<file path="config.mk">
export PLATFORM = ihp-sg13g2
export DESIGN_NAME = spi_slave_regfile
export DESIGN_NICKNAME = d
export VERILOG_FILES = /design/src/rtl/spi_slave_regfile.sv
export SDC_FILE = /design/constraint.sdc
export NUM_CORES = 1
export LEC_CHECK = 0
export BUFFER_PORTS_ARGS = -buffer_cell sg13g2_buf_2
export CELL_PAD_IN_SITES_DETAIL_PLACEMENT = 1
export CELL_PAD_IN_SITES_GLOBAL_PLACEMENT = 2
export CORE_MARGIN = 20
export CORE_UTILIZATION = 45
export DETAILED_ROUTE_END_ITERATION = 10
export PLACE_DENSITY = 0.95
export REMOVE_ABC_BUFFERS = 1
export SLEW_MARGIN = 10
export SYNTH_ARGS = -nofsm -noshare
export SYNTH_HDL_FRONTEND = slang
export SYNTH_SLANG_ARGS = --single-unit
</file>
<file path="constraint.sdc">
create_clock -name clk_50M -period 1.9 [get_ports clk_50M]
set_input_delay 0.38 -clock clk_50M [delete_from_list [all_inputs] [get_ports clk_50M]]
set_output_delay 0.38 -clock clk_50M [all_outputs]
set_load 0.01 [all_outputs]
</file>
<file path="src/rtl/spi_slave_regfile.sv">
// SPI mode-0 slave fronting an 8x8 register file; 16-bit frames {cmd, data}, MISO returns regfile[addr] in byte 1.
// Define SPI_SLAVE_WRITE_EN to let cmd bit7 write the data byte; otherwise the file is read-only at its reset values.
module spi_slave_regfile #(
  parameter int SYNC_STAGES = 2
) (
  input  logic       clk_50M,
  input  logic       reset,
  input  logic       SCLK,
  input  logic       SS,
  input  logic       MOSI_bit,
  output logic       MISO_bit,
  output logic       frame_done,
  output logic       frame_err,
  output logic [2:0] last_addr
);

  localparam logic [1:0] IDLE = 2'd0;
  localparam logic [1:0] CMD  = 2'd1;
  localparam logic [1:0] RESP = 2'd2;
  localparam logic [1:0] DONE = 2'd3;

  localparam logic [7:0] RST_VAL [8] = '{8'h3F, 8'h06, 8'h5B, 8'h4F, 8'h66, 8'h6D, 8'h7D, 8'h07};

`ifdef SPI_SLAVE_WRITE_EN
  localparam int SR_W = 7;
`else
  localparam int SR_W = 2;
`endif

  logic [SYNC_STAGES-1:0] sclk_sync_q, sclk_sync_d;
  logic [SYNC_STAGES-1:0] ss_sync_q, ss_sync_d;
  logic [SYNC_STAGES-1:0] mosi_sync_q, mosi_sync_d;
  logic                   sclk_prev_q, ss_prev_q;
  logic [SYNC_STAGES:0]   warm_q, warm_d;

  logic [1:0]      state_q, state_d;
  logic [3:0]      cnt_q, cnt_d;
  logic [SR_W-1:0] shift_q, shift_d;
  logic [2:0]      addr_q, addr_d;
  logic [7:0]      tx_q, tx_d;
  logic            miso_q, miso_d;
  logic            done_q, done_d;
  logic            err_q, err_d;
  logic [2:0]      last_addr_q, last_addr_d;
  logic [7:0]      rf [8];

  logic       sclk_s, ss_s, mosi_s, live;
  logic       sclk_rise, sclk_fall, ss_rise, ss_fall;
  logic [2:0] cmd_addr;

`ifdef SPI_SLAVE_WRITE_EN
  logic       wr_q, wr_d;
  logic       we;
  logic [7:0] rf_q [8];
  logic [7:0] rf_d [8];
`endif

  always_comb begin
    sclk_sync_d = {sclk_sync_q[SYNC_STAGES-2:0], SCLK};
    ss_sync_d   = {ss_sync_q[SYNC_STAGES-2:0], SS};
    mosi_sync_d = {mosi_sync_q[SYNC_STAGES-2:0], MOSI_bit};
    warm_d      = {warm_q[SYNC_STAGES-1:0], 1'b1};
  end

  assign sclk_s = sclk_sync_q[SYNC_STAGES-1];
  assign ss_s   = ss_sync_q[SYNC_STAGES-1];
  assign mosi_s = mosi_sync_q[SYNC_STAGES-1];

  // Edges are ignored until real samples have reached both the sync output and the
  // prev flop, so an SS held low across reset cannot fake a falling edge off the preset.
  assign live      = warm_q[SYNC_STAGES];
  assign sclk_rise = live &  sclk_s & ~sclk_prev_q;
  assign sclk_fall = live & ~sclk_s &  sclk_prev_q;
  assign ss_rise   = live &  ss_s   & ~ss_prev_q;
  assign ss_fall   = live & ~ss_s   &  ss_prev_q;

  assign cmd_addr = {shift_q[1:0], mosi_s};

`ifdef SPI_SLAVE_WRITE_EN
  assign rf = rf_q;
`else
  assign rf = RST_VAL;
`endif

  always_comb begin
    state_d     = state_q;
    cnt_d       = cnt_q;
    shift_d     = shift_q;
    addr_d      = addr_q;
    tx_d        = tx_q;
    miso_d      = miso_q;
    done_d      = 1'b0;
    err_d       = 1'b0;
    last_addr_d = last_addr_q;
`ifdef SPI_SLAVE_WRITE_EN
    wr_d        = wr_q;
    we          = 1'b0;
`endif
    case (state_q)
      IDLE: begin
        if (ss_fall) begin
          state_d = CMD;
          cnt_d   = 4'd0;
          miso_d  = 1'b0;
        end
      end
      CMD: begin
        // SS rising wins over a coincident SCLK edge.
        if (ss_rise) begin
          state_d = IDLE;
          err_d   = 1'b1;
        end else if (sclk_rise) begin
          shift_d = {shift_q[SR_W-2:0], mosi_s};
          cnt_d   = cnt_q + 4'd1;
          if (cnt_q == 4'd7) begin
            state_d = RESP;
            addr_d  = cmd_addr;
            tx_d    = rf[cmd_addr];
            miso_d  = 1'b0;
`ifdef SPI_SLAVE_WRITE_EN
            wr_d    = shift_q[6];
`endif
          end
        end
      end
      RESP: begin
        if (ss_rise) begin
          state_d = IDLE;
          err_d   = 1'b1;
        end else if (sclk_fall) begin
          miso_d = tx_q[7];
          tx_d   = {tx_q[6:0], 1'b0};
        end else if (sclk_rise) begin
          shift_d = {shift_q[SR_W-2:0], mosi_s};
          cnt_d   = cnt_q + 4'd1;
          if (cnt_q == 4'd15) begin
            state_d     = DONE;
            done_d      = 1'b1;
            last_addr_d = addr_q;
            miso_d      = 1'b0;
`ifdef SPI_SLAVE_WRITE_EN
            we          = wr_q;
`endif
          end
        end
      end
      DONE: begin
        miso_d = 1'b0;
        if (ss_rise) state_d = IDLE;
      end
      default: state_d = IDLE;
    endcase
  end

`ifdef SPI_SLAVE_WRITE_EN
  always_comb begin
    rf_d = rf_q;
    if (we) rf_d[addr_q] = {shift_q[6:0], mosi_s};
  end
`endif

  always_ff @(posedge clk_50M or posedge reset) begin
    if (reset) begin
      sclk_sync_q <= '0;
      ss_sync_q   <= '1;
      mosi_sync_q <= '0;
      sclk_prev_q <= 1'b0;
      ss_prev_q   <= 1'b1;
      warm_q      <= '0;
      state_q     <= IDLE;
      cnt_q       <= 4'd0;
      shift_q     <= '0;
      addr_q      <= 3'd0;
      tx_q        <= 8'd0;
      miso_q      <= 1'b0;
      done_q      <= 1'b0;
      err_q       <= 1'b0;
      last_addr_q <= 3'd0;
`ifdef SPI_SLAVE_WRITE_EN
      wr_q        <= 1'b0;
      rf_q        <= RST_VAL;
`endif
    end else begin
      sclk_sync_q <= sclk_sync_d;
      ss_sync_q   <= ss_sync_d;
      mosi_sync_q <= mosi_sync_d;
      sclk_prev_q <= sclk_s;
      ss_prev_q   <= ss_s;
      warm_q      <= warm_d;
      state_q     <= state_d;
      cnt_q       <= cnt_d;
      shift_q     <= shift_d;
      addr_q      <= addr_d;
      tx_q        <= tx_d;
      miso_q      <= miso_d;
      done_q      <= done_d;
      err_q       <= err_d;
      last_addr_q <= last_addr_d;
`ifdef SPI_SLAVE_WRITE_EN
      wr_q        <= wr_d;
      rf_q        <= rf_d;
`endif
    end
  end

  assign MISO_bit   = miso_q & (state_q == RESP) & ~ss_s;
  assign frame_done = done_q;
  assign frame_err  = err_q;
  assign last_addr  = last_addr_q;

endmodule

</file>
<file path="ihp-sg13g2_excerpts/config.mk">
# From ihp-sg13g2/config.mk (excerpt)
# The design's config.mk overrides what is set with ?=.
export DONT_USE_CELLS += \
sg13g2_lgcp_1 \
sg13g2_sighold \
sg13g2_slgcp_1 \
sg13g2_dfrbp_2
export IO_PLACER_V ?= Metal2
export IO_PLACER_H ?= Metal3
export CORE_MARGIN ?= 17.5
export PLACE_DENSITY ?= 0.65
export MIN_ROUTING_LAYER    ?= Metal2
export MAX_ROUTING_LAYER    ?= Metal5
</file>
<file path="ihp-sg13g2_excerpts/tech.lef">
# From ihp-sg13g2/lef/sg13g2_tech.lef (excerpt)
LAYER Metal1
  TYPE ROUTING ;
  DIRECTION HORIZONTAL ;
  PITCH 0.42 ;
  WIDTH 0.16 ;
END Metal1
LAYER Metal2
  TYPE ROUTING ;
  DIRECTION VERTICAL ;
  PITCH 0.48 ;
  WIDTH 0.20 ;
END Metal2
LAYER Metal3
  TYPE ROUTING ;
  DIRECTION HORIZONTAL ;
  PITCH 0.42 ;
  WIDTH 0.20 ;
END Metal3
LAYER Metal4
  TYPE ROUTING ;
  DIRECTION VERTICAL ;
  PITCH 0.48 ;
  WIDTH 0.20 ;
END Metal4
LAYER Metal5
  TYPE ROUTING ;
  DIRECTION HORIZONTAL ;
  PITCH 0.42 ;
  WIDTH 0.20 ;
END Metal5
# From ihp-sg13g2/lef/sg13g2_stdcell.lef (excerpt)
SITE CoreSite
  CLASS CORE ;
  SIZE 0.48 BY 3.78 ;
END CoreSite
</file>
<file path="ihp-sg13g2_excerpts/setRC.tcl">
# From ihp-sg13g2/setRC.tcl (excerpt)
# kohm/um and pF/um, for estimates until the routed wires are extracted.
set_layer_rc -layer Metal2 -resistance 2.53519E-03 -capacitance 1.69121E-04
set_layer_rc -layer Metal3 -resistance 1.54329E-03 -capacitance 1.82832E-04
set_layer_rc -layer Metal4 -resistance 6.31424E-04 -capacitance 1.66454E-04
set_layer_rc -layer Metal5 -resistance 6.84051E-04 -capacitance 8.57431E-05
set_wire_rc -signal -resistance 2.07259E-03 -capacitance 1.73072E-04
set_wire_rc -clock -resistance 2.48603E-03 -capacitance 1.44812E-04
</file>
<file path="ihp-sg13g2_excerpts/cells.lib">
/* Excerpt of the cell library that the flow read, with its values unchanged. Cells: for some kinds
   of gate, the type with the most total area after synthesis (run 1). Some cells of the worst setup
   path after synthesis (run 1) are included. Some of that path's arcs have their delay table, in
   full. The other tables are samples, cut to their first index points. Other cells, attributes and
   tables are omitted. */
/* ihp-sg13g2/lib/sg13g2_stdcell_typ_1p20V_25C.lib */
library (sg13g2_stdcell_typ_1p20V_25C) {
  delay_model : table_lookup;
  capacitive_load_unit (1,pf);
  leakage_power_unit : "1pW";
  time_unit : "1ns";
  voltage_unit : "1V";
  input_threshold_pct_fall : 50;
  input_threshold_pct_rise : 50;
  nom_temperature : 25;
  nom_voltage : 1.2;
  output_threshold_pct_fall : 50;
  output_threshold_pct_rise : 50;
  slew_lower_threshold_pct_fall : 20;
  slew_lower_threshold_pct_rise : 20;
  slew_upper_threshold_pct_fall : 80;
  slew_upper_threshold_pct_rise : 80;
  operating_conditions (sg13g2_stdcell_typ_1p20V_25C) {
    process : 1;
    temperature : 25;
    voltage : 1.2;
  }
  power_lut_template (POWER_7x7ds1) {
    variable_1 : input_transition_time;
    variable_2 : total_output_net_capacitance;
  }
  lu_table_template (TIMING_DELAY_7x7ds1) {
    variable_1 : input_net_transition;
    variable_2 : total_output_net_capacitance;
  }
  power_lut_template (passive_POWER_7x1ds1) {
    variable_1 : input_transition_time;
  }
  cell (sg13g2_a21oi_2) {
    area : 14.5152;
    pin (Y) {
      direction : "output";
      function : "!((A1*A2)+B1)";
      timing () {
        related_pin : "A1";
        timing_sense : negative_unate;
        timing_type : combinational;
        cell_fall (TIMING_DELAY_7x7ds1) {
          index_1 ("0.0186, 0.0966, 0.174, 0.3294, 0.6408, 1.263, 2.5074");
          index_2 ("0.001, 0.0468, 0.078, 0.1296, 0.216, 0.36, 0.6");
          values ( \
            "0.0360945, 0.133629, 0.197825, 0.303535, 0.480483, 0.774502, 1.26474", \
            "0.0637239, 0.17566, 0.240317, 0.346135, 0.522742, 0.817585, 1.30751", \
            "0.0806653, 0.212489, 0.280869, 0.38807, 0.564745, 0.85905, 1.34941", \
            "0.103948, 0.270867, 0.350547, 0.467041, 0.647822, 0.942339, 1.43191", \
            "0.136403, 0.357858, 0.45845, 0.598073, 0.801582, 1.10925, 1.60085", \
            "0.179835, 0.48178, 0.614215, 0.795996, 1.04603, 1.40259, 1.93011", \
            "0.237309, 0.647697, 0.831107, 1.07427, 1.40553, 1.85557, 2.48591" \
          );
        }
      }
    }
    pin (A1) {
      direction : "input";
      capacitance : 0.00581304;
      rise_capacitance : 0.00575811;
      fall_capacitance : 0.00586796;
    }
    pin (A2) {
      direction : "input";
      capacitance : 0.00608028;
      rise_capacitance : 0.00617136;
      fall_capacitance : 0.0059892;
    }
    pin (B1) {
      direction : "input";
      capacitance : 0.00564011;
      rise_capacitance : 0.00578165;
      fall_capacitance : 0.00549856;
    }
  }
  cell (sg13g2_dfrbpq_1) {
    area : 48.9888;
    cell_leakage_power : 510.516;
    pin (Q) {
      direction : "output";
      function : "IQ";
    }
    pin (CLK) {
      direction : "input";
      capacitance : 0.00276968;
      rise_capacitance : 0.00296935;
      fall_capacitance : 0.00253673;
      internal_power () {
        rise_power (passive_POWER_7x1ds1) {
          index_1 ("0.0186, 0.0966");
          values ( \
            "0.0110468, 0.0106605" \
          );
        }
      }
    }
    pin (D) {
      direction : "input";
      capacitance : 0.00141962;
      rise_capacitance : 0.00140953;
      fall_capacitance : 0.00142972;
    }
    pin (RESET_B) {
      direction : "input";
      capacitance : 0.00508666;
      rise_capacitance : 0.00509659;
      fall_capacitance : 0.00507838;
    }
    ff (IQ,IQN) {
      clear : "RESET_B'";
      clocked_on : "CLK";
      next_state : "D";
    }
  }
  cell (sg13g2_mux2_1) {
    area : 18.144;
    cell_leakage_power : 246.339;
    pin (X) {
      direction : "output";
      function : "(!S*A0)+(S*A1)";
      internal_power () {
        related_pin : "S";
        rise_power (POWER_7x7ds1) {
          index_1 ("0.0186, 0.0966, 0.174");
          index_2 ("0.001, 0.0234, 0.039");
          values ( \
            "0.00907677, 0.00945737, 0.00948487", \
            "0.00898543, 0.00934673, 0.00940513", \
            "0.00895423, 0.00924473, 0.00930633" \
          );
        }
      }
    }
    pin (A0) {
      direction : "input";
      capacitance : 0.00278055;
      rise_capacitance : 0.00282301;
      fall_capacitance : 0.00273808;
    }
    pin (A1) {
      direction : "input";
      capacitance : 0.00288461;
      rise_capacitance : 0.0029269;
      fall_capacitance : 0.00284232;
    }
    pin (S) {
      direction : "input";
      capacitance : 0.00505031;
      rise_capacitance : 0.00509659;
      fall_capacitance : 0.00500403;
    }
  }
  cell (sg13g2_nor2_1) {
    area : 7.2576;
    cell_leakage_power : 82.9235;
    pin (Y) {
      direction : "output";
      function : "!(A+B)";
    }
    pin (A) {
      direction : "input";
      capacitance : 0.00304068;
      rise_capacitance : 0.00301218;
      fall_capacitance : 0.00306918;
    }
    pin (B) {
      direction : "input";
      capacitance : 0.00291906;
      rise_capacitance : 0.00299277;
      fall_capacitance : 0.00284534;
    }
  }
  cell (sg13g2_nor3_2) {
    area : 16.3296;
    pin (Y) {
      direction : "output";
      function : "!(A+B+C)";
      timing () {
        related_pin : "B";
        timing_sense : negative_unate;
        timing_type : combinational;
        cell_rise (TIMING_DELAY_7x7ds1) {
          index_1 ("0.0186, 0.0966, 0.174, 0.3294, 0.6408, 1.263, 2.5074");
          index_2 ("0.001, 0.0468, 0.078, 0.1296, 0.216, 0.36, 0.6");
          values ( \
            "0.0646975, 0.269395, 0.406645, 0.633352, 1.01275, 1.64505, 2.69874", \
            "0.0892436, 0.298488, 0.43628, 0.663492, 1.04352, 1.67575, 2.72967", \
            "0.103805, 0.324675, 0.46273, 0.689967, 1.07028, 1.70316, 2.75697", \
            "0.121817, 0.374676, 0.516109, 0.744561, 1.12484, 1.75806, 2.81241", \
            "0.144463, 0.459076, 0.61494, 0.853322, 1.23753, 1.87139, 2.92623", \
            "0.178861, 0.584793, 0.771326, 1.04058, 1.44919, 2.09473, 3.1501", \
            "0.233236, 0.762208, 1.00207, 1.33103, 1.8054, 2.50736, 3.5984" \
          );
        }
      }
    }
    pin (A) {
      direction : "input";
      capacitance : 0.00575969;
      rise_capacitance : 0.00569391;
      fall_capacitance : 0.00582547;
    }
    pin (B) {
      direction : "input";
      capacitance : 0.0057518;
      rise_capacitance : 0.00575015;
      fall_capacitance : 0.00575344;
    }
    pin (C) {
      direction : "input";
      capacitance : 0.00557185;
      rise_capacitance : 0.00574315;
      fall_capacitance : 0.00540054;
    }
  }
  cell (sg13g2_o21ai_1) {
    area : 9.072;
    cell_leakage_power : 126.64;
    pin (Y) {
      direction : "output";
      function : "!((A1+A2)*B1)";
    }
    pin (A1) {
      direction : "input";
      capacitance : 0.00337155;
      rise_capacitance : 0.00346418;
      fall_capacitance : 0.00327892;
    }
    pin (A2) {
      direction : "input";
      capacitance : 0.0033406;
      rise_capacitance : 0.00352754;
      fall_capacitance : 0.00315366;
    }
    pin (B1) {
      direction : "input";
      capacitance : 0.00320963;
      rise_capacitance : 0.00329962;
      fall_capacitance : 0.00311964;
    }
  }
}
</file>
**Yosys cells after proc, flatten, opt, wreduce, memory -nomap -nowiden**

Memory sizes are Yosys's and may differ from the RTL's.
Index checks and enable logic that the tools add are counted.

- Memories: 1
- ROM bits: 64
- Latch bits: 0
- Word-level logic and storage cells: 111
- Input port bits: 5
- Bits in registers: 36
- Bits in writable memories: 0

- Reduce and logical (&&, ||, !) cells: 11
- Equal/unequal tests: 20
- Bitwise gates (word level): 17
- Divide/modulo/power cells: 0
- Add/subtract/negate cells: 1
- Shift-type cells: 0
- Multiplexer cells: 45
- Order comparisons: 1
- Multiply operators: 0

Memories:

| memory | depth | width | read ports | clocked after Yosys merged registers in | wr ports | line | RTL |
|---|---|---|---|---|---|---|---|
| (name not given) | 8 | 8 | 1 | 0 | 0 | 118 | `tx_d = rf[cmd_addr];` |

Operator list:

| operator | count |
|---|---|
| 8-bit 2-to-1 mux | 7 |
| 2-bit 2-to-1 mux | 13 |
| 3-bit != test, second input constant | 7 |
| 4-bit 2-to-1 mux | 5 |
| 2-bit != test, second input constant | 8 |
| 8-bit one-hot mux with 2 select lines | 1 |
| 1-bit 2-to-1 mux | 15 |
| 7-bit AND reduction | 2 |
| 4-bit one-hot mux with 3 select lines | 1 |
| 1-bit bitwise AND | 10 |
| 5-bit AND reduction | 2 |
| 2-bit one-hot mux with 4 select lines | 1 |
| 4-bit AND reduction | 2 |
| 1-bit inverter | 6 |
| 6-bit AND reduction | 1 |
| 4-bit by 1-bit adder with 4-bit output, second input constant | 1 |
| 2-bit == test, second input constant | 2 |
| 4-bit by 3-bit == test with 1-bit output, second input constant | 1 |
| 4-bit == test, second input constant | 1 |
| 4-bit >= comparator, second input constant | 1 |
| 3-bit inverter with 4-bit output | 1 |
| 1-bit one-hot mux with 4 select lines | 1 |
| 2-bit one-hot mux with 2 select lines | 1 |
| 3-bit nonzero test | 1 |
| other kinds (4) | 4 |

**Longest topological paths before layout**

Gate-level depths: netlist (run 1).

- Depth in word-level cells: 8
- Gate-level depth with buffers: 6
- Depth with buffers taken out: 5

**Worst setup path after synthesis (run 1)**

Ideal clock, no wire load.

- Path type: flip-flop to flip-flop
- Start point: register warm_q[2]
- End point: register tx_q[3]
- Cell stages (with the launch flop): 6
- Setup time: 122 ps
- Data arrival time: 1075 ps
- Setup slack: 703 ps
- Buffers on the path: 0
- Period minus slack after synthesis: 1197 ps
- Path through: dfrbpq_1 -> nand3b_1 -> nor3_2 -> a21oi_2 -> nor3_2 -> mux2_1

- Longest elaborated chain between the ends: 4

Ends and longest elaborated chain:

| what | line | RTL |
|---|---|---|
| start, declared | 34 | `logic [SYNC_STAGES:0] warm_q, warm_d;` |
| start signal, assigned | 189 | `warm_q <= warm_d;` |
| 1-bit bitwise AND, on equally long branches (2 in series) | 73, 72, 74 |  |
| 2-bit != test (no source line) | -- |  |
| 6-bit AND reduction (no source line) * | -- |  |
| end signal, assigned | 194 | `tx_q <= tx_d;` |
| end, declared | 40 | `logic [7:0] tx_q, tx_d;` |

Every way passes the cells marked *; elsewhere a longest branch is shown, timed or not.
A chain may end at the register's enable or synchronous reset.

**Final worst setup path (run 1)**

- Start point: register warm_q[2]
- End point: register tx_q[2]

The elaborated chain is that of the path after synthesis.

**Use of the excerpt's cells after synthesis (run 1)**

Cells by type:

| library cell | count | area of all instances (sq um) |
|---|---|---|
| dfrbpq_1 | 36 | 1763.6 |
| mux2_1 | 17 | 308.4 |
| o21ai_1 | 14 | 127.0 |
| nor2_1 | 11 | 79.8 |
| nor3_2 | 2 | 32.7 |
| a21oi_2 | 1 | 14.5 |
| types not in the excerpt (22) | 73 | 698.5 |
| all cells | 154 | 3024.5 |

**Cell delays on the worst setup path before layout (run 1)**

Ideal clock, no wire load.

- Path type: flip-flop to flip-flop
- Clock arrival at the launching flip-flop: 0.0000 ns

Arc by arc:

| library cell | pins | transitions | input slew (ns) | fanout | load capacitance (pF) | cell delay (ns) | arrival at the output (ns) |
|---|---|---|---|---|---|---|---|
| dfrbpq_1 | CLK to Q | rise to rise | 0.0000 | 6 | 0.0173 | 0.1947 | 0.1947 |
| nand3b_1 | C to Y | rise to fall | 0.0797 | 4 | 0.0142 | 0.1627 | 0.3574 |
| nor3_2 | B to Y | fall to rise | 0.1436 | 4 | 0.0148 | 0.1631 | 0.5205 |
| a21oi_2 | A1 to Y | rise to fall | 0.1395 | 1 | 0.0058 | 0.0861 | 0.6066 |
| nor3_2 | A to Y | fall to rise | 0.0572 | 8 | 0.0392 | 0.2539 | 0.8605 |
| mux2_1 | S to X | rise to fall | 0.2770 | 1 | 0.0014 | 0.2148 | 1.0752 |

- Data arrival time: 1.0752 ns
- Required time: 1.7780 ns
- Setup slack: 0.7028 ns

==> results.md, run 1 <==
- Total power draw: 0.001715 W
- # fillers: 386
- Worst-path clk slew: 0.04 ns
- Die Y: 122.0 um
- Clk Latency, worst-skew pair: 0.22 ns
- Resize count post-CTS: 0
- Final #Nets: 188
- Final ANT Viol Nets: 0
- Gr ovfl total: 0
- Final clock skew: 0.004308 ns
- Synth Warn #: 1
- Placed wire-length estimate: 3568 um
- ANT cells: 0
- Top Ports: 11
- Tap Count: 0
- Seq/Total Area, Yosys: 0.5831
- Max VDD drop: 0.005082 V
- Max-fanout violation count: 0
- Port bufs: 10
- Via density: around 6.3
- Worst slew pin tran: 0.3435 ns
- Clk Tree Root Cell: buf_4
- Setup bufs post-CTS: 0
- Die Area: 14880 um^2
- Status: finished, final reports clean
- Die W: 122.0 um
- CP Launch Type: flop
- Routed vias: between 1000 and 1500
- CP max FO: 8
- Max-cap viol count: 0
- Multi-input gate area: 1170 um^2
- CTS tree: done
- Most frequent CP cell: nor3_2
- Static Leak: around 180 nW
- Data arrival, critical path: between 1 and 1.5 ns
- Post-Syn Area: 3025 um^2
- Final setup fails: 0
- CTS buffer count: 9
- Number of synthesized register bits: 36
- Most common cell after layout, fill and taps aside: dfrbpq_1
- Yosys cell types: 28
- Avg Cell Area, Syn: 19.64 um^2
- Final WL: 4717 um
- # H-tree levels: 3
- First-pass GRT wire length: 7869 um
- CTS Hold Buffers Added: 0
- Post-DP Area: roughly 3200 um^2
- Slew margin rel.: 0.8630
- Gr usage total: 0.04881
- Final Hold Fails: 0
- Commonest non-fill, non-tap cells in the layout: dfrbpq_1, mux2_1, o21ai_1
- Max Freq: a little over 700 MHz
- Final Cycle Share: 0.7277
- RSZ-0062 raised after global routing: false
- Routability Congestion: 0.4866
- DR DRC count: 0
- # clock sinks: 36
- Power per cell area: around 520 nW/um^2
- Critical path's largest stage delay: 0.31 ns
- CP max-delay cell: nor3_2
- Hold crit path type: flop to flop
- Fin. max-slew vios: 0
- CP Class: flop to flop
- TNS Setup: 0 ns
- Main flop type after synthesis: dfrbpq_1
- Area Overhead vs Synth: 9.838%
- Design Area, Final: 3322 um^2
- Register Area: 1764 um^2
- DR pass1 iterations: 4
- Clk buf depth: 2
- WP data required: 2.01 ns
- Min Clock Period, post-route: 1.383 ns
- Initial antenna violation count: 0
- Initial Util: 0.4903
- Largest net degree at the start of global routing: 9
- Vias in the first global route: 1284
- CP cell instances: nand3b_1, nor3_2, a21oi_2, nor3_2, mux2_1
- Setup crit end kind: flop
- 1st-iter DRT viols: 37
- WL/cell: 25.50 um
- Core Rows: 20
- Core area: 6169 um^2
- Gate Count Post-Synth: approximately 150
- Share of layout cells above drive strength 1: 0.1297
## path summary, 6_finish.rpt
kind	endpoint	slack, ns	cells after the start	startpoint
max in group asynchronous	addr_q[2]	0.93	4	reset
worst min register to register	sclk_sync_q[1]	0.20	0	sclk_sync_q[0]
worst max-delay path	tx_q[2]	0.52	5	warm_q[2]
min in group asynchronous	sclk_sync_q[0]	0.45	2	reset
worst max register to register	tx_q[2]	0.52	5	warm_q[2]
worst min-delay path	sclk_sync_q[1]	0.20	0	sclk_sync_q[0]
## through the flow
| stage | util | worst slack [ns] | std cells | hold slack (ns) |
|---|---|---|---|---|
| floorplan | - | 0.6869 | 149 | 0.1836 |
| global placement | 0.5138 | 0.5736 | 172 | 0.1852 |
| detailed placement | 0.5138 | 0.5213 | 172 | 0.1848 |
| CTS | 0.5385 | 0.5217 | 185 | 0.1988 |
| global route | 0.5385 | 0.4091 | 185 | 0.2015 |
| finish | 0.5385 | 0.5173 | 185 | 0.1978 |
## worst max-delay path, delay by kind of cell, from the launching register on
kind / cells / cell delay (ns)
AND/OR/NAND/NOR: 3 / 0.70
flip-flops: 1 / 0.23
multiplexers: 1 / 0.24
AO/OA/AOI/OAI: 1 / 0.10
## Yosys cell counts (all sizes together) (2+ instances only)
| master | number | area share |
|---|---|---|
| a21o | 5 | 0.021 |
| a21oi | 6 | 0.020 |
| a22oi | 2 | 0.0072 |
| and2 | 2 | 0.0060 |
| and3 | 4 | 0.017 |
| and4 | 3 | 0.014 |
| buf | 5 | 0.013 |
| dfrbpq | 36 | 0.58 |
| inv | 8 | 0.014 |
| mux2 | 17 | 0.10 |
| nand2 | 5 | 0.012 |
| nand2b | 8 | 0.024 |
| nand3 | 7 | 0.021 |
| nand3b | 2 | 0.0084 |
| nor2 | 11 | 0.026 |
| nor2b | 8 | 0.025 |
| nor3 | 4 | 0.017 |
| o21ai | 14 | 0.042 |
| or2 | 2 | 0.0060 |
## where the power goes
part / total [W] / internal (W) / switching [W]
Sequential: 0.00114 / 0.00109 / 0.0000433
Clock: 0.000358 / 0.000180 / 0.000178
Combinational: 0.000219 / 0.000108 / 0.000111
## cell type report
| type | instances | share of cell area |
|---|---|---|
| flip-flops and latches | 36 | 0.5309 |
| multi-input cells | 104 | 0.3523 |
| repair buffers | 23 | 0.05571 |
| clock buffers | 9 | 0.03932 |
| inverters | 8 | 0.01311 |
| clock inverters | 4 | 0.006554 |
| tie cells | 1 | 0.002185 |
## cells by family (layout without fill, tap and decap cells)
kind of cell,after synthesis,count (layout),share of synthesized area
compound gates,27,27,0.08996
buf+inv,13,44,0.02760
mux,17,17,0.1020
flops,36,36,0.5831
xor+xnor,2,2,0.009598
simple gates,58,58,0.1854
other cells,1,1,0.002400
## flip-flops by register name (all words and copies together) (netlist names), 2 cells and up
| register | count |
|---|---|
| warm_q | 3 |
| cnt_q | 4 |
| tx_q | 8 |
| ss_sync_q | 2 |
| addr_q | 3 |
| shift_q | 2 |
| mosi_sync_q | 2 |
| last_addr | 3 |
| state_q | 2 |
| sclk_sync_q | 2 |
## metal layers
metal	wire length, um	global-route usage	up-vias
Metal5	0	0	-
Metal4	22	0	0
Metal3	2109	0.07793	8
Metal2	2586	0.1226	536
Metal1	-	-	620
Power figures use the tool's default switching activity.
==> run 2: changes to the inputs <==
--- a/config.mk
+++ b/config.mk
@@ -9,9 +9,9 @@
 export CELL_PAD_IN_SITES_DETAIL_PLACEMENT = 1
 export CELL_PAD_IN_SITES_GLOBAL_PLACEMENT = 2
 export CORE_MARGIN = 20
-export CORE_UTILIZATION = 45
+export CORE_UTILIZATION = 42
 export DETAILED_ROUTE_END_ITERATION = 10
-export PLACE_DENSITY = 0.95
+export PLACE_DENSITY = 0.9
 export REMOVE_ABC_BUFFERS = 1
 export SLEW_MARGIN = 10
 export SYNTH_ARGS = -nofsm -noshare
==> constraint.sdc (replaced) <==
create_clock -name clk_50M -period 1.3 [get_ports clk_50M]
set_input_delay 0.26 -clock clk_50M [delete_from_list [all_inputs] [get_ports clk_50M]]
set_output_delay 0.26 -clock clk_50M [all_outputs]
set_load 0.01 [all_outputs]
==> run 2 against run 1 <==
Net effect:
- sequential share of layout area fell by 1.3 points
- worst hold slack worse by 0.077 ns
- via count hardly changed
- clock skew decreased by 0.0011 ns
- sequential power grew 46%
- wire length grew 1.5%
- highest routed layer unchanged
- combinational power grew 50%
- final area increased by 2.5%
- worst setup slack got worse by 0.47 ns
==> results.md, run 2 (synthesis results as in run 1) <==
- DR pass1 iterations: 4 (unchanged)
- TNS Setup: 0 ns (unchanged)
- Fin. max-slew vios: 0 (unchanged)
- CTS Hold Buffers Added: 0 (unchanged)
- Port bufs: 10 (unchanged)
- Core area: 6706 um^2 (+8.7%)
- WP data required: 1.41 ns (-0.60 ns)
- Routed vias: 1163 (-0.086%)
- Final setup fails: 0 (unchanged)
- 1st-iter DRT viols: 42 (+14%)
- Largest net degree at the start of global routing: 9 (unchanged)
- Clk Tree Root Cell: buf_4
- DP Worst Slack: 0.00002398 ns (-0.5212 ns)
- Final #Nets: 193 (+2.7%)
- Regs by FF count: tx_q: 8 flops, cnt_q: 4 flops
- Most flops, register: tx_q
- Slew margin rel.: 0.8999 (+0.03693)
- # clock sinks: 36 (unchanged)
- Min Clock Period, post-route: 1.248 ns (-0.1345 ns)
- CP max-delay cell: dfrbpq_1
- Max-fanout violation count: 0 (unchanged)
- Power per cell area: 736.4 nW/um^2 (+43%)
- Worst slew pin tran: 0.2509 ns (-0.09260 ns)
- Routability Congestion: 0.4742 (-2.5%)
- Status: finished, final reports clean
- Commonest non-fill, non-tap cells in the layout: dfrbpq_1, mux2_1, buf_1
- CTS tree: done
- Gr usage total: 0.04466 (-0.004151)
- Via density: 6.121 (-2.7%)
- Max FFs per register: 8 (unchanged)
- Core Rows: 21 (+5.0%)
- Gr ovfl total: 0 (unchanged)
- Most common cell after layout, fill and taps aside: dfrbpq_1
- Static Leak: 205.6 nW (+15%)
- CP Launch Type: flop
- WL/cell: 25.19 um (-1.2%)
- Final ANT Viol Nets: 0 (unchanged)
- Final WL: 4786 um (+1.5%)
- Clk buf depth: 2 (unchanged)
- First-pass GRT wire length: 7646 um (-2.8%)
- Die W: 124.9 um (+2.4%)
- Vias in the first global route: 1294 (+0.78%)
- Critical path's largest stage delay: 0.22 ns (-0.09 ns)
- Max Freq: 801.1 MHz (+11%)
- Data arrival, critical path: 1.36 ns (-0.13 ns)
- Final Hold Fails: 0 (unchanged)
- Hold crit path type: primary input to flop
- Initial antenna violation count: 0 (unchanged)
- Clk Latency, worst-skew pair: 0.22 ns (about the same)
- Final Cycle Share: 0.9602 (+0.2324)
- CP max FO: 8 (unchanged)
- Share of layout cells above drive strength 1: 0.1474 (+0.01764)
- # H-tree levels: 3 (unchanged)
- RSZ-0062 raised after global routing: true
- Placed wire-length estimate: 3457 um (-3.1%)
- CTS buffer count: 9 (unchanged)
- Setup crit end kind: flop
- Final worst slack: 0.05179 ns (-0.4655 ns)
- CP Class: flop to flop
- Max VDD drop: 0.003001 V (-41%)
- CP cell instances: nand3_1, nor3_2, a21oi_2, nor3_2, buf_2, mux2_1
- ANT cells: 0 (unchanged)
- Die Area: 15590 um^2 (+4.8%)
- Tap Count: 0 (unchanged)
- # fillers: 448 (+16%)
- Initial Util: 0.4510 (-0.03927)
- Worst-path clk slew: 0.04 ns (about the same)
- Area Overhead vs Synth: 12.54%
- Final clock skew: 0.003256 ns (-0.001052 ns)
- Max-cap viol count: 0 (unchanged)
- Top Ports: 11 (unchanged)
- DR DRC count: 0 (unchanged)
- Most frequent CP cell: nor3_2
- Die Y: 124.9 um (+2.4%)
## run 2: changes by cell type in the layout (fill, tap and decap cells not counted), sizes merged
cell,delta
buf,+5
## run 2: what timing repair did
action | CTS | global route
setup buffers | 2 | 3
setup endpoints to repair | 7 | 8
gates resized for setup | 0 | 1
pin swaps | 1 | 2
## run 2: per-layer routing
metal	track usage	routed length, um
Metal5	0	0
Metal4	0	93
Metal3	0.07326	2098
Metal2	0.1099	2593
## run 2: per-stage QoR
step	total power, W	hold slack, ns	utilization	instances	cell area (um^2)
finish	0.002507	0.1210	0.5076	190	3404
global route	0.002612	0.09378	0.5076	190	3404
CTS	0.002527	0.1090	0.5027	187	3371
detailed placement	0.002000	0.1848	0.4778	172	3204
global placement	0.001982	0.1850	0.4778	172	3204
floorplan	0.001906	0.1836	-	149	2985
## run 2: path summary, 6_finish.rpt
| check | start | end | slack (ns) | cells past startpoint |
|---|---|---|---|---|
| max in group asynchronous | reset | state_q[0] | 0.60 | 3 |
| worst max register to register | cnt_q[1] | tx_q[1] | 0.05 | 6 |
| worst min-delay path | MOSI_bit | mosi_sync_q[0] | 0.12 | 1 |
| worst min register to register | sclk_sync_q[0] | sclk_sync_q[1] | 0.19 | 0 |
| worst max-delay path | cnt_q[1] | tx_q[1] | 0.05 | 6 |
| min in group asynchronous | reset | tx_q[7] | 0.40 | 2 |
## run 2: cell type report
cell class	instances	area [um^2]	area share
flip-flops and latches	36	1764	0.5181
multi-input cells	104	1181	0.3470
repair buffers	28	255.8	0.07516
clock buffers	9	130.6	0.03838
inverters	8	43.55	0.01279
clock inverters	4	21.77	0.006397
tie cells	1	7.258	0.002132
## run 2: report_power, final
part | internal (W) | switching [W]
registers | 0.00160 | 0.0000631
logic | 0.000164 | 0.000164
clock network | 0.000262 | 0.000253
total | 0.00203 | 0.000481
## run 2: critical path: cells and delay by family, from the launching register on
family / cells / cell delay (ns)
AND/OR/NAND/NOR: 3 / 0.47
AO/OA/AOI/OAI: 1 / 0.10
multiplexers: 1 / 0.18
buffers and inverters: 1 / 0.16
flip-flops: 1 / 0.22
==> run 3: changes to the inputs <==
--- a/config.mk
+++ b/config.mk
@@ -11,6 +11,7 @@
 export CORE_MARGIN = 20
 export CORE_UTILIZATION = 42
 export DETAILED_ROUTE_END_ITERATION = 10
+export GPL_TIMING_DRIVEN = 0
 export PLACE_DENSITY = 0.9
 export REMOVE_ABC_BUFFERS = 1
 export SLEW_MARGIN = 10
==> run 3 against run 2 <==
Net effect:
- count of clock-buffer cells in the layout unchanged
- clock power increased by 1%
- sequential share of layout area decreased by 0.055 points
- power decreased by 0.21%
- clock skew increased by 0.0032 ns
- core utilization increased by 0.054 points
- via count increased by 3.4%
- flip-flop and latch count unchanged
- global-route usage about the same
- register-to-register slack improved by 0.02 ns
- largest cell class unchanged
==> results.md, run 3 (synthesis results as in run 1) <==
- # placed instances: 173 (+0.58%)
- Crit-path leading delay family: simple AND/OR/NAND/NOR gates
- Max FFs per register: 8 (unchanged)
- Most common cell after layout, fill and taps aside: dfrbpq_1
- # clock sinks: 36 (unchanged)
- Setup crit end kind: flop
- Tap Count: 0 (unchanged)
- Commonest non-fill, non-tap cells in the layout: dfrbpq_1, mux2_1, o21ai_1
- WP buf/inv: 2 (+1)
- Fin. max-slew vios: 0 (unchanged)
- Clk buf depth: 2 (unchanged)
- Gr usage total: 0.04427 (-0.0003895)
- Status: finished, final reports clean
- Final ANT Viol Nets: 0 (unchanged)
- ANT cells: 0 (unchanged)
- Regs by FF count: tx_q: 8 flops, cnt_q: 4 flops
- Vias in the first global route: 1296 (+0.15%)
- Via density: 6.394 (+4.5%)
- CP cell instances: nand3b_1, buf_4, nor3_2, a21oi_2, nor3_2, buf_8, mux2_1
- Port bufs: 10 (unchanged)
- Static Leak: 205.5 nW (about the same)
- R2R setup slack: 0.07 ns (+0.02 ns)
- Power per cell area: 734.1 nW/um^2 (-0.32%)
- Max Freq: 816.2 MHz (+1.9%)
- Register Area: 1764 um^2 (unchanged)
- 1st-iter DRT viols: 35 (-17%)
- DR DRC count: 0 (unchanged)
- Final Cycle Share: 0.9425 (-0.01767)
- Final WL: 4718 um (-1.4%)
- Routed vias: 1202 (+3.4%)
- Die W: 124.9 um (unchanged)
- Area Overhead vs Synth: 12.66%
- Core area: 6706 um^2 (unchanged)
- Final #Nets: 191 (-1.0%)
- DR pass1 iterations: 4 (unchanged)
- Data arrival, critical path: 1.33 ns (-0.03 ns)
- Clk Latency, worst-skew pair: 0.23 ns (about the same)
- Final clock skew: 0.006497 ns (+0.003241 ns)
- Most frequent CP cell: nor3_2
- Largest net degree at the start of global routing: 9 (unchanged)
- Clk Tree Root Cell: buf_4
- Initial antenna violation count: 0 (unchanged)
- CTS tree: done
- CP Class: flop to flop
- Max-cap viol count: 0 (unchanged)
- # fillers: 441 (-1.6%)
- Core Rows: 21 (unchanged)
- # H-tree levels: 3 (unchanged)
- Multi-input gate area: 1185 um^2 (+0.31%)
- Gr ovfl total: 0 (unchanged)
- First-pass GRT wire length: 7682 um (+0.47%)
- Die Area: 15590 um^2 (unchanged)
- CP max FO: 8 (unchanged)
- Worst slew pin tran: 0.2272 ns (-0.02368 ns)
- Hold slack final: 0.1199 ns (-0.001046 ns)
- Slew margin rel.: 0.9094 (+0.009442)
- WL/cell: 25.10 um (-0.37%)
- Finished Layout Cells: 188 (-1.1%)
- Hold crit path type: primary input to flop
- CTS buffer count: 9 (unchanged)
- Max-fanout violation count: 0 (unchanged)
- Max VDD drop: 0.004486 V (+49%)
- Placed wire-length estimate: 3439 um (-0.54%)
- Final Hold Fails: 0 (unchanged)
- Die Y: 124.9 um (unchanged)
- Top Ports: 11 (unchanged)
- Min Clock Period, post-route: 1.225 ns (-0.02297 ns)
- Routability Congestion: 0.4733 (-0.19%)
- CP Launch Type: flop
- Worst-path clk slew: 0.04 ns (about the same)
- Final setup fails: 0 (unchanged)
- Initial Util: 0.4510 (unchanged)
- Most flops, register: tx_q
- CP max-delay cell: dfrbpq_1
- WP data required: 1.41 ns (about the same)
- Critical path's largest stage delay: 0.23 ns (about the same)
- Share of layout cells above drive strength 1: 0.1809 (+0.03348)
==> run 3: changes by cell type in the layout (fill, tap and decap cells not counted) <==
cell / delta
and4_2: +1
nor4_1: +1
and4_1: -1
nor2_2: +2
nor2b_2: +1
buf_1: -4
and2_2: +1
nor2_1: -2
nor4_2: -1
nor2b_1: -1
buf_4: +2
and2_1: -1
==> run 3: where the power goes <==
group	switching, W	internal (W)	total (W)
Combinational	0.000166	0.000163	0.000329
Sequential	0.0000525	0.00160	0.00165
Clock	0.000258	0.000262	0.000521
==> run 3: timing repair <==
action,CTS,global route
pin swaps,1,1
hold buffers,0,0
resized for setup,5,6
hold endpoints to repair,0,0
endpoints found under the setup margin,17,13
setup buffers,1,1
==> run 3: metrics by stage <==
stage | setup WS, ns | power, W | TNS, ns | area, um^2 | util
2_1_floorplan | 0.1028 | 0.001906 | 0 | 2985 | -
3_3_place_gp | -0.1052 | 0.001957 | -3.047 | 3075 | 0.4586
3_5_place_dp | -0.1485 | 0.001990 | -2.067 | 3177 | 0.4738
4_1_cts | 0.007194 | 0.002513 | 0 | 3366 | 0.5019
5_1_grt | -0.002617 | 0.002611 | -0.005073 | 3407 | 0.5081
6_report | 0.07476 | 0.002501 | 0 | 3407 | 0.5081
==> run 3: worst paths after layout <==
kind / startpoint / to / cells past startpoint
max: warm_q[2] / tx_q[0] / 7
min: MOSI_bit / mosi_sync_q[0] / 1
max reg2reg: warm_q[2] / tx_q[0] / 7
min reg2reg: warm_q[0] / warm_q[1] / 0
max in group asynchronous: reset / shift_q[0] / 6
min in group asynchronous: reset / ss_prev_q / 3
==> run 3: final cells by class <==
cell class | count | area share
Sequential cell | 36 | 0.5176
Multi-Input combinational cell | 104 | 0.3477
Timing Repair Buffer | 26 | 0.07508
Clock buffer | 9 | 0.03834
Inverter | 8 | 0.01278
Clock inverter | 4 | 0.006390
Tie cell | 1 | 0.002130
==> run 3: per-layer routing <==
metal | global-route usage | routed length [um]
Metal2 | 0.1099 | 2513
Metal5 | 0 | 0
Metal4 | 0 | 70
Metal3 | 0.07190 | 2133
